<file path="src/rtl/led_seq_ctrl_if.sv">
// led_seq_ctrl_if: memory-mapped bus; the master side arbitrates with req/gnt
interface led_seq_ctrl_if #(parameter int MM_ADDR_WIDTH = 8, parameter int MM_DATA_WIDTH = 16);
  logic req, gnt, we;
  logic [MM_ADDR_WIDTH-1:0] addr;
  logic [MM_DATA_WIDTH-1:0] wdata, rdata;
  modport master (output req, addr, wdata, we, input gnt);
  modport slave (input addr, wdata, we, output rdata);
endinterface

</file>
<file path="src/rtl/led_seq_ctrl.sv">
// led_seq_ctrl: steps a 4-entry LED pattern table into the LED controller register over an arbitrated MM master port
// Optional SEQ_IRQ_EN adds seq_irq_o and a sticky IRQ flag in STAT bit4.
module led_seq_ctrl #(
  parameter int MM_ADDR_WIDTH = 8,
  parameter int MM_DATA_WIDTH = 16,
  parameter logic [MM_ADDR_WIDTH-1:0] REG_ADDR_SEQ_CTRL = 'h10,
  parameter logic [MM_ADDR_WIDTH-1:0] REG_ADDR_SEQ_PAT0 = 'h11,
  parameter logic [MM_ADDR_WIDTH-1:0] REG_ADDR_SEQ_STAT = 'h15,
  parameter logic [MM_ADDR_WIDTH-1:0] LED_CTRL_ADDR = 'h0E
) (
  input  logic clk_sys_i,
  input  logic rst_n_i,
  input  logic clk_8hz_i,
  led_seq_ctrl_if.slave mm_s,
  led_seq_ctrl_if.master mm_m,
  output logic seq_busy_o
`ifdef SEQ_IRQ_EN
  ,
  output logic seq_irq_o
`endif
);
  typedef enum logic [1:0] {IDLE, REQ, WRITE, WAIT} state_t;
  state_t state;
  logic en, oneshot, done, tick, step;
  logic [1:0] last, idx;
  logic [7:0] period, cnt;
  logic [2:0] sync;
  logic [8:0] cnt_nx;
  logic [11:0] stat;
  logic [MM_DATA_WIDTH-1:0] pat [4];
  assign cnt_nx = {1'b0, cnt} + 9'd1;
  assign step = tick && (cnt_nx >= {1'b0, (period == 8'd0) ? 8'd1 : period});
`ifdef SEQ_IRQ_EN
  logic irq_flag, fire;
  assign fire = state == WAIT && en && step && !(idx < last);
  // the IRQ flag takes the LSB of the tick count field
  assign stat = {cnt[7:1], irq_flag, done, seq_busy_o, idx};
`else
  assign stat = {cnt, done, seq_busy_o, idx};
`endif
  always_comb begin
    mm_s.rdata = '0;
    if (mm_s.addr == REG_ADDR_SEQ_CTRL) mm_s.rdata = MM_DATA_WIDTH'({period, last, oneshot, en});
    if (mm_s.addr == REG_ADDR_SEQ_STAT) mm_s.rdata = MM_DATA_WIDTH'(stat);
    for (int k = 0; k < 4; k++)
      if (mm_s.addr == REG_ADDR_SEQ_PAT0 + MM_ADDR_WIDTH'(k)) mm_s.rdata = pat[k];
  end
  always_ff @(posedge clk_sys_i) begin
    if (!rst_n_i) begin
      state <= IDLE;
      {en, oneshot, done, tick} <= '0;
      {last, idx, period, cnt, sync} <= '0;
      pat <= '{default: '0};
      mm_m.req <= 1'b0;
      mm_m.we <= 1'b0;
      mm_m.addr <= '0;
      mm_m.wdata <= '0;
      seq_busy_o <= 1'b0;
`ifdef SEQ_IRQ_EN
      seq_irq_o <= 1'b0;
      irq_flag <= 1'b0;
`endif
    end else begin
      sync <= {sync[1:0], clk_8hz_i};
      tick <= sync[1] & ~sync[2];
      if (mm_s.we && mm_s.addr == REG_ADDR_SEQ_CTRL) {period, last, oneshot, en} <= mm_s.wdata[11:0];
      for (int k = 0; k < 4; k++)
        if (mm_s.we && mm_s.addr == REG_ADDR_SEQ_PAT0 + MM_ADDR_WIDTH'(k)) pat[k] <= mm_s.wdata;
`ifdef SEQ_IRQ_EN
      seq_irq_o <= 1'b0;
      if (mm_s.we && mm_s.addr == REG_ADDR_SEQ_STAT) irq_flag <= 1'b0;
      if (fire) begin
        seq_irq_o <= 1'b1;
        irq_flag <= 1'b1;
      end
`endif
      case (state)
        IDLE: if (en) begin
          idx <= '0;
          done <= 1'b0;
          state <= REQ;
          mm_m.req <= 1'b1;
          seq_busy_o <= 1'b1;
        end
        REQ: if (!en) begin
          state <= IDLE;
          mm_m.req <= 1'b0;
          seq_busy_o <= 1'b0;
        end else if (mm_m.gnt) begin
          state <= WRITE;
          mm_m.we <= 1'b1;
          mm_m.addr <= LED_CTRL_ADDR;
          mm_m.wdata <= pat[idx];
        end
        WRITE: begin
          mm_m.we <= 1'b0;
          mm_m.addr <= '0;
          mm_m.wdata <= '0;
          mm_m.req <= 1'b0;
          cnt <= '0;
          state <= en ? WAIT : IDLE;
          seq_busy_o <= en;
        end
        WAIT: if (!en) begin
          state <= IDLE;
          seq_busy_o <= 1'b0;
        end else if (step) begin
          // idx beyond a shrunk LAST falls into the wrap/done branch
          if (idx < last) begin
            idx <= idx + 2'd1;
            state <= REQ;
            mm_m.req <= 1'b1;
          end else if (!oneshot) begin
            idx <= '0;
            state <= REQ;
            mm_m.req <= 1'b1;
          end else begin
            done <= 1'b1;
            en <= 1'b0;
            state <= IDLE;
            seq_busy_o <= 1'b0;
          end
        end else if (tick) cnt <= cnt + 8'd1;
      endcase
    end
  end
endmodule
</file>
<file path="src/flat_wrapper.sv">
// flat-port wrapper written by rule: the top's interface ports become plain ports
module led_seq_ctrl_flat 
#(
  parameter int MM_ADDR_WIDTH = 8,
  parameter int MM_DATA_WIDTH = 16,
  parameter logic [MM_ADDR_WIDTH-1:0] REG_ADDR_SEQ_CTRL = 'h10,
  parameter logic [MM_ADDR_WIDTH-1:0] REG_ADDR_SEQ_PAT0 = 'h11,
  parameter logic [MM_ADDR_WIDTH-1:0] REG_ADDR_SEQ_STAT = 'h15,
  parameter logic [MM_ADDR_WIDTH-1:0] LED_CTRL_ADDR = 'h0E
)
  (clk_sys_i, rst_n_i, clk_8hz_i, seq_busy_o, mm_s_addr, mm_s_wdata, mm_s_we, mm_s_rdata, mm_m_req, mm_m_addr, mm_m_wdata, mm_m_we, mm_m_gnt);
  led_seq_ctrl_if #(.MM_ADDR_WIDTH(MM_ADDR_WIDTH), .MM_DATA_WIDTH(MM_DATA_WIDTH)) mm_s_i ();
  led_seq_ctrl_if #(.MM_ADDR_WIDTH(MM_ADDR_WIDTH), .MM_DATA_WIDTH(MM_DATA_WIDTH)) mm_m_i ();
  input  logic clk_sys_i;
  input  logic rst_n_i;
  input  logic clk_8hz_i;
  output logic seq_busy_o;
  input wire logic [$bits(mm_s_i.addr)-1:0] mm_s_addr;
  input wire logic [$bits(mm_s_i.wdata)-1:0] mm_s_wdata;
  input wire logic [$bits(mm_s_i.we)-1:0] mm_s_we;
  output wire logic [$bits(mm_s_i.rdata)-1:0] mm_s_rdata;
  output wire logic [$bits(mm_m_i.req)-1:0] mm_m_req;
  output wire logic [$bits(mm_m_i.addr)-1:0] mm_m_addr;
  output wire logic [$bits(mm_m_i.wdata)-1:0] mm_m_wdata;
  output wire logic [$bits(mm_m_i.we)-1:0] mm_m_we;
  input wire logic [$bits(mm_m_i.gnt)-1:0] mm_m_gnt;
  assign mm_s_i.addr = mm_s_addr;
  assign mm_s_i.wdata = mm_s_wdata;
  assign mm_s_i.we = mm_s_we;
  assign mm_s_rdata = mm_s_i.rdata;
  assign mm_m_req = mm_m_i.req;
  assign mm_m_addr = mm_m_i.addr;
  assign mm_m_wdata = mm_m_i.wdata;
  assign mm_m_we = mm_m_i.we;
  assign mm_m_i.gnt = mm_m_gnt;
  led_seq_ctrl #(.MM_ADDR_WIDTH(MM_ADDR_WIDTH), .MM_DATA_WIDTH(MM_DATA_WIDTH), .REG_ADDR_SEQ_CTRL(REG_ADDR_SEQ_CTRL), .REG_ADDR_SEQ_PAT0(REG_ADDR_SEQ_PAT0), .REG_ADDR_SEQ_STAT(REG_ADDR_SEQ_STAT), .LED_CTRL_ADDR(LED_CTRL_ADDR)) u_core (.clk_sys_i(clk_sys_i), .rst_n_i(rst_n_i), .clk_8hz_i(clk_8hz_i), .mm_s(mm_s_i), .mm_m(mm_m_i), .seq_busy_o(seq_busy_o));
endmodule
</file>
<file path="config.mk">
export PLATFORM = ihp-sg13g2
export DESIGN_NAME = led_seq_ctrl_flat
export DESIGN_NICKNAME = d
export VERILOG_FILES = /design/src/rtl/led_seq_ctrl_if.sv /design/src/rtl/led_seq_ctrl.sv /design/src/flat_wrapper.sv
export SDC_FILE = /design/constraint.sdc
export NUM_CORES = 1
export LEC_CHECK = 0
export BUFFER_PORTS_ARGS = -buffer_cell sg13g2_buf_1
export CAP_MARGIN = 40
export CORE_UTILIZATION = 39
export DETAILED_ROUTE_END_ITERATION = 8
export MAX_ROUTING_LAYER = Metal4
export PLACE_DENSITY = 0.68
export SLEW_MARGIN = 20
export SYNTH_ARGS = -nofsm -noshare
export SYNTH_HDL_FRONTEND = slang
export SYNTH_SLANG_ARGS = --single-unit
export TNS_END_PERCENT = 100
</file>
<file path="constraint.sdc">
create_clock -name clk_sys_i -period 1.31 [get_ports clk_sys_i]
set_input_delay 0.0655 -clock clk_sys_i [delete_from_list [all_inputs] [get_ports clk_sys_i]]
set_output_delay 0.0655 -clock clk_sys_i [all_outputs]
set_load 0.01 [all_outputs]
</file>
# --- Yosys cells after proc, flatten, opt, wreduce, memory -nomap -nowiden ---
# Cells that the tools add are included.
totals:
  inputBits: 29
  out_inout_bits: 43
  register_bits: 120
  word_cells: 132
op_classes:
  eq_ne: 24
  n_reduce_logical: 18
  magnitude_cmp: 3
  add_sub_neg: 3
  muxes: 62
  bitwise_logic: 3
op_table:
  columns: ["operator", "count"]
  rows:
  - ["$mux W16", 8]
  - ["$eq A8 B5 Y1 const B", 6]
  - ["$mux W8", 6]
  - ["$bmux W16 S2", 1]
  - ["$pmux W16 S2", 1]
  - ["$pmux W8 S2", 2]
  - ["$mux W1", 24]
  - ["$mux W12", 2]
  - ["$mux W2", 12]
  - ["$ne A3 B3 Y1 const B", 5]
  - ["$reduce_and A5 Y1", 3]
  - ["$ne A2 B1 Y1 const B", 6]
  - ["$add A8 B1 Y9 const B", 1]
  - ["$ge A9 B8 Y1", 1]
  - ["$add A8 B1 Y8 const B", 1]
  - ["$logic_not A8 Y1", 1]
  - ["$ne A2 B2 Y1 const B", 4]
  - ["$pmux W1 S4", 2]
  - ["$pmux W2 S4", 1]
  - ["$logic_and A1 B1 Y1", 6]
  - ["$reduce_and A3 Y1", 2]
  - ["$reduce_and A6 Y1", 1]
  - ["$reduce_bool A2 Y1", 3]
  - ["$eq A2 B2 Y1 const B", 2]
  - ["other kinds (11)", 12]

# --- Logic depth before layout (Yosys ltp) ---
# Gate-level depths: netlist of run 1.
depth:
  word_depth: 8
  mapped_depth: 10
  mapped_depth_nobuf: 7

# --- Least setup slack after synthesis of run 1 ---
# Ideal clock, no wire load.
synth_timing:
  path_type: "register to register"
  startpoint: "reg u_core.cnt[1]"
  endpoint: "reg u_core.cnt[1]"
  stages_incl_launch_ff: 11
  setup_slack_ns: -0.107
  setup_time_ns: 0.117
  period_less_slack_ns: 1.417
  arrival_time_ns: 1.301
  path_cell_list: "dfrbpq_1 -> buf_8 -> and4_1 -> buf_4 -> nand2_1 -> a21o_1 -> a21o_1 -> a221oi_1 -> buf_4 -> and4_1 -> a21o_1"
synth_via:
  elab_chain_cells: 5
  word_cells_on_any_way: 10
  classes_between: "add/sub (2); order compare (1); eq/ne (1); mux (4); reduce/logical (2)"
synth_lines:
  columns: ["element", "line_no", "source"]
  rows:
  - ["start, declared", "led_seq_ctrl.sv:26", "logic [7:0] period, cnt;"]
  - ["start signal, assigned", "led_seq_ctrl.sv:123", "end else if (tick) cnt <= cnt + 8'd1;"]
  - ["$add A8 B1 Y9 / $add A8 B1 Y8 (equally long branches)", "led_seq_ctrl.sv:31, led_seq_ctrl.sv:123", null]
  - ["$ge A9 B8 Y1 / $mux W8 (equally long branches)", "led_seq_ctrl.sv:32, led_seq_ctrl.sv:123", null]
  - ["$logic_and A1 B1 Y1 / $mux W8 (equally long branches)", "led_seq_ctrl.sv:32, led_seq_ctrl.sv:107", null]
  - ["$ne A2 B2 Y1 (no line) / $mux W8 (equally long branches)", null, null]
  - ["$reduce_and A4 Y1 (no line) / $pmux W8 S2 (equally long branches)", null, null]
# Parallel ways exist; a longest one is shown, timed or not. The select of a mux whose other input is x is not followed.
# A chain may end at the register's enable or synchronous reset.

# --- Final worst setup path of run 1 ---
layout_timing:
  startpoint: "reg u_core.cnt[1]"
  endpoint: "reg u_core.idx[0]"
layout_via:
  elab_chain_cells: 5
layout_lines:
  columns: ["element", "line_no", "source"]
  rows:
  - ["$add A8 B1 Y9", "led_seq_ctrl.sv:31", "assign cnt_nx = {1'b0, cnt} + 9'd1;"]
  - ["$ge A9 B8 Y1", "led_seq_ctrl.sv:32", "assign step = tick && (cnt_nx >= {1'b0, (period == 8'd0) ? 8'd1 : period});"]
  - ["$logic_and A1 B1 Y1", "led_seq_ctrl.sv:32", null]
  - ["$ne A2 B1 Y1 (no line)", null, null]
  - ["$reduce_and A5 Y1 (no line)", null, null]
  - ["end signal, assigned", "led_seq_ctrl.sv:110", "idx <= idx + 2'd1;"]
  - ["end, declared", "led_seq_ctrl.sv:25", "logic [1:0] last, idx;"]
# No other way between the ends.

==> results of run 1 <==
==> metrics by stage <==
stage / TNS (ps) / setup slack (ps) / total power, µW / util
final: -2230 / -163 / 7670 / 0.510
after global routing: -3950 / -288 / 7860 / 0.510
after CTS: -2390 / -176 / 7720 / 0.504
after detailed placement: -4700 / -306 / 4880 / 0.469
after global placement: -3360 / -195 / 4880 / 0.469
after floorplan: -480 / -69.0 / 4790 / -
==> final cells by class <==
class / instances / area, µm²
multi-input combinational: 518 / 5450
timing repair buffer: 250 / 2400
clock buffer: 17 / 749
sequential: 112 / 5490
tie: 117 / 849
inverter: 17 / 92.5
fill: 1708 / 14400
==> power breakdown <==
part	internal [µW]	switching, µW
Combinational	68.0	157
Sequential	4640	3.19
Clock	1830	977
==> cell usage in the layout (no fill, tap or decap), drive strengths merged, types with 22 or more instances in the layout <==
master	instances
a22oi	24
o21ai	28
nand2b	52
nor2	26
buf	254
and2	40
a21oi	108
dfrbpq	112
nand2	95
nand3	42
tiehi	112
a221oi	22
==> worst max path at each step <==
stage | from | to | slack [ps]
after CTS | u_core.cnt[1] | u_core.idx[0] | -180
after detailed placement | u_core.cnt[1] | u_core.cnt[4] | -310
after global placement | u_core.cnt[1] | u_core.cnt[5] | -190
after floorplan | u_core.cnt[1] | u_core.cnt[1] | -70
after global routing | u_core.cnt[1] | u_core.done | -290
final | u_core.cnt[1] | u_core.idx[0] | -160
==> flip-flops by register name, indices dropped and copies added (netlist names) <==
register,flops
u_core.tick,1
u_core.pat,64
u_core.mm_m.wdata,16
u_core.mm_m.addr,1
u_core.period,8
u_core.seq_busy_o,1
u_core.idx,2
u_core.en,1
u_core.done,1
u_core.mm_m.req,1
u_core.oneshot,1
u_core.state,2
u_core.cnt,8
u_core.last,2
u_core.sync,3
==> logic make-up (layout without fill, tap and decap cells) <==
kind of cell	Yosys count	count (layout)	synth area share
compound gates	191	191	0.164
buf+inv	94	284	0.0737
flops	112	112	0.467
mux	28	28	0.0704
xor+xnor	3	3	0.00371
simple gates	296	296	0.220
other cells	2	117	0.00124
==> routing by layer <==
metal | vias up | GRT usage | wire (µm)
Metal4 | 0 | 0.00153 | 1010
Metal3 | 155 | 0.124 | 11200
Metal5 | - | - | 0
Metal2 | 2671 | 0.209 | 14300
Metal1 | 3133 | - | -
==> timing repair <==
action / CTS / global route
cloned: 0 / 0
hold endpoints to repair: 35 / 0
hold buffers: 13 / 0
resized for setup: 12 / 33
setup buffers: 6 / 4
endpoints found under the setup margin: 28 / 30
pin swaps: 14 / 26
==> critical path, delay by kind of cell, from the launching register on <==
| family | cells | cell delay [ps] |
|---|---|---|
| flip-flops | 1 | 200 |
| AND/OR/NAND/NOR | 3 | 390 |
| buffers and inverters | 3 | 320 |
| AO/OA/AOI/OAI | 4 | 440 |
==> flow_metrics.py, run 1 <==
metrics = {
    "detailed_routing": {
        "ant_nets": 0,
        "drc": 0,
        "vias_per_cell": 5.78,
        "via_count": 5959,
        "first_pass_iters": 4,
        "first_iter_violations": 453,
        "wl_per_cell_um": 25.7,
        "totalWireLength_mm": 26.5,
    },
    "synthesis": {
        "synth.most_common_cell": "dfrbpq_1",
        "yosys-top-cells-count": "dfrbpq_1 (112), a21oi_1 (108), nand2_1 (94), nand2b_1 (52), buf_1 (46)",
        "ys_seq_area_frac": 0.467,
        "synthDistinctLibCells": 35,
        "synth_area_um2": 11800,
        "netlist_instances": 726,
        "synth_top_area_cell": "dfrbpq_1",
        "synth_area_leaders": "dfrbpq_1 (47%), a21oi_1 (8.3%), nand2_1 (5.8%)",
        "ys.warnings.count": 1,
        "synth_seq_cells": 112,
        "synth_flop_cell": "dfrbpq_1",
        "synth_top_area_frac": 0.467,
        "syn_avg_cell_area_um2": 16.2,
    },
    "critical_path": {
        "worstPathRequired_ps": 1500,
        "r2r_end": "u_core.idx[0]",
        "setup.worst_path.class": "flop to flop",
        "worstPathMaxFanout": 6,
        "arrival_ps": 1660,
        "cp-end-kind": "flop",
        "cp-start-kind": "flop",
        "path_cells": "nand4_1, buf_4, a221oi_1, or4_1, a21o_1, buf_2, a221oi_1, buf_2, nor4_2, a21o_1",
        "r2r_start": "u_core.cnt[1]",
        "rr_worst_depth": 10,
        "r2r_slack_ps": -160,
        "cpMaxStageDelayCell": "dfrbpq_2",
        "max_stage_delay_ps": 200,
    },
    "die": {
        "dieHeight_um": 209,
        "die-area_um2": 43500,
        "die_w_um": 209,
        "start_util": 0.399,
        "core_area_um2": 29500,
        "rows": 45,
        "num_io_pins": 72,
        "tap_cells": 0,
    },
    "power_and_ir_drop": {
        "p_leak_uw": 0.978,
        "powerDensity_nw_per_um2": 511,
        "vdd_drop_max_mv": 14.8,
    },
    "grt": {
        "grt_overflow_total": 0,
        "grt_pass1_vias": 6049,
        "grt_pass1_wl_mm": 40.4,
        "track_usage": 0.113,
        "antenna_found_initial": 0,
        "grt_max_degree": 17,
    },
    "sta": {
        "timing.fmax_ghz": 0.679,
        "final.setup.worst_slack_ps": -163,
        "rsz0062_at_grt": "yes",
        "slew_viol_final": 0,
        "hold_viol": 0,
        "drv_fanout": 1,
        "finClkSkew_ps": 10.6,
        "hold_slack_ps": 9.31,
        "setup_viol": 16,
        "max_slew.worst_pin.slew_ps": 363,
        "relSlewSlack": 0.855,
        "period_minus_slack_ps": 1470,
        "period_share": 1.12,
    },
    "clock_tree": {
        "cts_tree": "done",
        "clock_path_buffers": 2,
        "cts_buffers": 17,
        "clock-sinks": 112,
        "clk_pin_slew_ps": 30,
        "clock_latency_ps": 310,
        "cts_root_buf": "buf_8",
        "htree_levels": 4,
    },
    "placement": {
        "place.gp.congestion": 0.581,
        "dp.cells": 993,
        "place_area_um2": 13800,
        "hpwl_mm": 20.3,
        "port_buffers": 66,
    },
    "final_layout": {
        "nNetsFinal": 1062,
        "fin_area_um2": 15000,
        "instances_no_fill": 1031,
        "drive_above_1_share": 0.104,
        "syn_to_final_growth_pct": 27.9,
        "n_antenna_cell": 0,
    },
    "outcome": {
        "violations": "max-fanout violations, negative setup slack",
        "outcome": "complete, but fails checks",
    },
    "hold_path": {
        "hold_class": "primary input to flop",
        "hold_start": "mm_s_wdata[6]",
        "hold_depth": 3,
        "whs_endpoint": "u_core.pat[54]",
    },
    "flow_run": {
        "maxCapViolations": 0,
    },
}
(Power assumes the default switching activity.)
==> inputs of run 2 (changes only) <==
- CTS_BUF_LIST: unset -> sg13g2_buf_4 sg13g2_buf_8
- PLACE_DENSITY: 0.68 -> 0.65
- clock period: 1.31 -> 1.7 ns (I/O delays scaled with it)
==> flow_metrics.py, run 2 (synthesized netlist as in run 1, its figures left out) <==
metrics = {
    "clock_tree": {
        "cts_tree": "done",
        "cts_root_buf": "buf_8",
        "cts_buffers": 17,
        "clock-sinks": 112,
        "htree_levels": 4,
        "clock_latency_ps": 240,
        "clock_path_buffers": 2,
        "clk_pin_slew_ps": 30,
    },
    "final_layout": {
        "nNetsFinal": 969,
        "register_area_um2": 5490,
        "nFillCells": 1783,
        "drive_above_1_share": 0.0426,
        "multiInputGateArea_um2": 5390,
        "n_antenna_cell": 0,
        "top_regs": "u_core.pat (64), u_core.mm_m.wdata (16)",
        "final_cell_mix": "buf_1 (141), dfrbpq_1 (112), tiehi (112)",
        "instances_no_fill": 938,
        "syn_to_final_growth_pct": 15.0,
        "largest_register_ffs": 64,
        "final_common_cell": "buf_1",
        "largest_register": "u_core.pat",
        "utilization": 0.458,
    },
    "critical_path": {
        "critPathBufInv": 1,
        "max_stage_delay_ps": 230,
        "setup.worst_path.class": "flop to flop",
        "cp-start-kind": "flop",
        "cp-end-kind": "flop",
        "crit_end": "u_core.cnt[3]",
        "crit_top_cell": "o21ai_1",
        "path_cells": "nand4_1, buf_1, o21ai_1, nand2b_1, and4_2, a221oi_1, or2_1, o21ai_1",
        "worstPathMaxFanout": 6,
        "cpMaxStageDelayCell": "dfrbpq_1",
        "crit_path_start": "u_core.cnt[2]",
        "arrival_ps": 1700,
        "r2r_end": "u_core.cnt[3]",
        "path_depth": 8,
        "rr_worst_depth": 8,
        "r2r_slack_ps": 100,
        "r2r_start": "u_core.cnt[2]",
        "worstPathRequired_ps": 1800,
        "cp_top_family": "simple AND/OR/NAND/NOR gates",
    },
    "sta": {
        "period_minus_slack_ps": 1600,
        "drv_fanout": 1,
        "max_slew.worst_pin.slew_ps": 361,
        "finClkSkew_ps": 3.10,
        "setup_viol": 0,
        "final.setup.worst_slack_ps": 96.6,
        "slew_viol_final": 0,
        "period_share": 0.943,
        "hold_viol": 0,
        "relSlewSlack": 0.856,
        "hold_slack_ps": 57.3,
        "timing.fmax_ghz": 0.624,
    },
    "grt": {
        "grt_pass1_wl_mm": 38.7,
        "grt_busiest_layer": "Metal2",
        "grt_pass1_vias": 5770,
        "gr-usage-metal4": 0.00327,
        "grt_util_metal2": 0.189,
        "track_usage": 0.108,
        "grt.metal3_usage": 0.126,
        "grt_overflow_total": 0,
        "grt_max_degree": 17,
        "antenna_found_initial": 0,
    },
    "detailed_routing": {
        "dr_wl_metal3_mm": 10.9,
        "routed-wl-metal4_um": 857,
        "metal2_length_mm": 13.2,
        "vias_per_cell": 6.03,
        "first_iter_violations": 301,
        "wl_per_cell_um": 26.6,
        "ant_nets": 0,
        "first_pass_iters": 4,
        "totalWireLength_mm": 25.0,
        "via_count": 5656,
        "drc": 0,
    },
    "outcome": {
        "outcome": "complete, but fails checks",
        "violations": "max-fanout violations",
    },
    "placement": {
        "preCtsSetupSlack_ps": 23.1,
        "dp.cells": 916,
        "port_buffers": 66,
        "place.gp.congestion": 0.576,
        "hpwl_mm": 19.7,
    },
    "die": {
        "num_io_pins": 72,
        "tap_cells": 0,
        "core_area_um2": 29500,
        "start_util": 0.399,
        "rows": 45,
        "die_w_um": 209,
        "dieHeight_um": 209,
        "die-area_um2": 43500,
    },
    "power_and_ir_drop": {
        "vdd_drop_max_mv": 15.3,
        "powerDensity_nw_per_um2": 375,
        "p_leak_uw": 1.04,
        "power_uw": 5070,
    },
    "flow_run": {
        "maxCapViolations": 0,
    },
    "hold_path": {
        "hold_class": "primary input to flop",
    },
}
-- run 2: cell count changes in the layout (fill, tap and decap cells not counted), sizes merged --
cell / previous run / this run
buf: 254 / 173
dlygate4sd3: 13 / 1
-- run 2: report_power, final --
group | internal [µW] | switching (µW)
Sequential | 3570 | 4.76
Clock | 730 | 622
Combinational | 30.5 | 109
Total | 4330 | 737
-- run 2: through the flow --
step	area [µm²]	TNS, ps
after CTS	13500	0
after global placement	13100	0
after floorplan	12600	0
after global routing	13500	-38.8
final	13500	0
after detailed placement	13100	0
-- run 2: repair_timing --
action | in CTS | in global routing
endpoints found under the hold margin | 1 | 0
setup endpoints to repair | 0 | 11
setup buffers | 0 | 4
hold buffers | 1 | 0
resized for setup | 0 | 2
-- run 2: metal layers --
metal | up-vias | share of wire
Metal1 | 2956 | -
Metal2 | 2574 | 0.53
Metal3 | 126 | 0.44
Metal4 | 0 | 0.034
Metal5 | - | 0
-- run 2: final cells by class --
cell class                 count  area share
timing repair buffer         157      0.0956
sequential                   112       0.406
inverter                      17     0.00685
tie                          117      0.0628
multi-input combinational    518       0.399
clock buffer                  17      0.0297
-- run 2: worst min-delay path, cell delays in order --
cell	delay [ps]
buf_1	80
nand2_1	40
a21oi_1	50
-- run 2: worst min path at each step --
stage / startpoint / end / cells after the start
2_1_floorplan: mm_m_gnt / u_core.state[0] / 1
3_3_place_gp: u_core.sync[2] / u_core.tick / 1
3_5_place_dp: u_core.sync[2] / u_core.tick / 1
4_1_cts: mm_s_wdata[12] / u_core.pat[60] / 3
5_1_grt: mm_s_wdata[12] / u_core.pat[60] / 3
6_report: mm_s_wdata[12] / u_core.pat[60] / 3
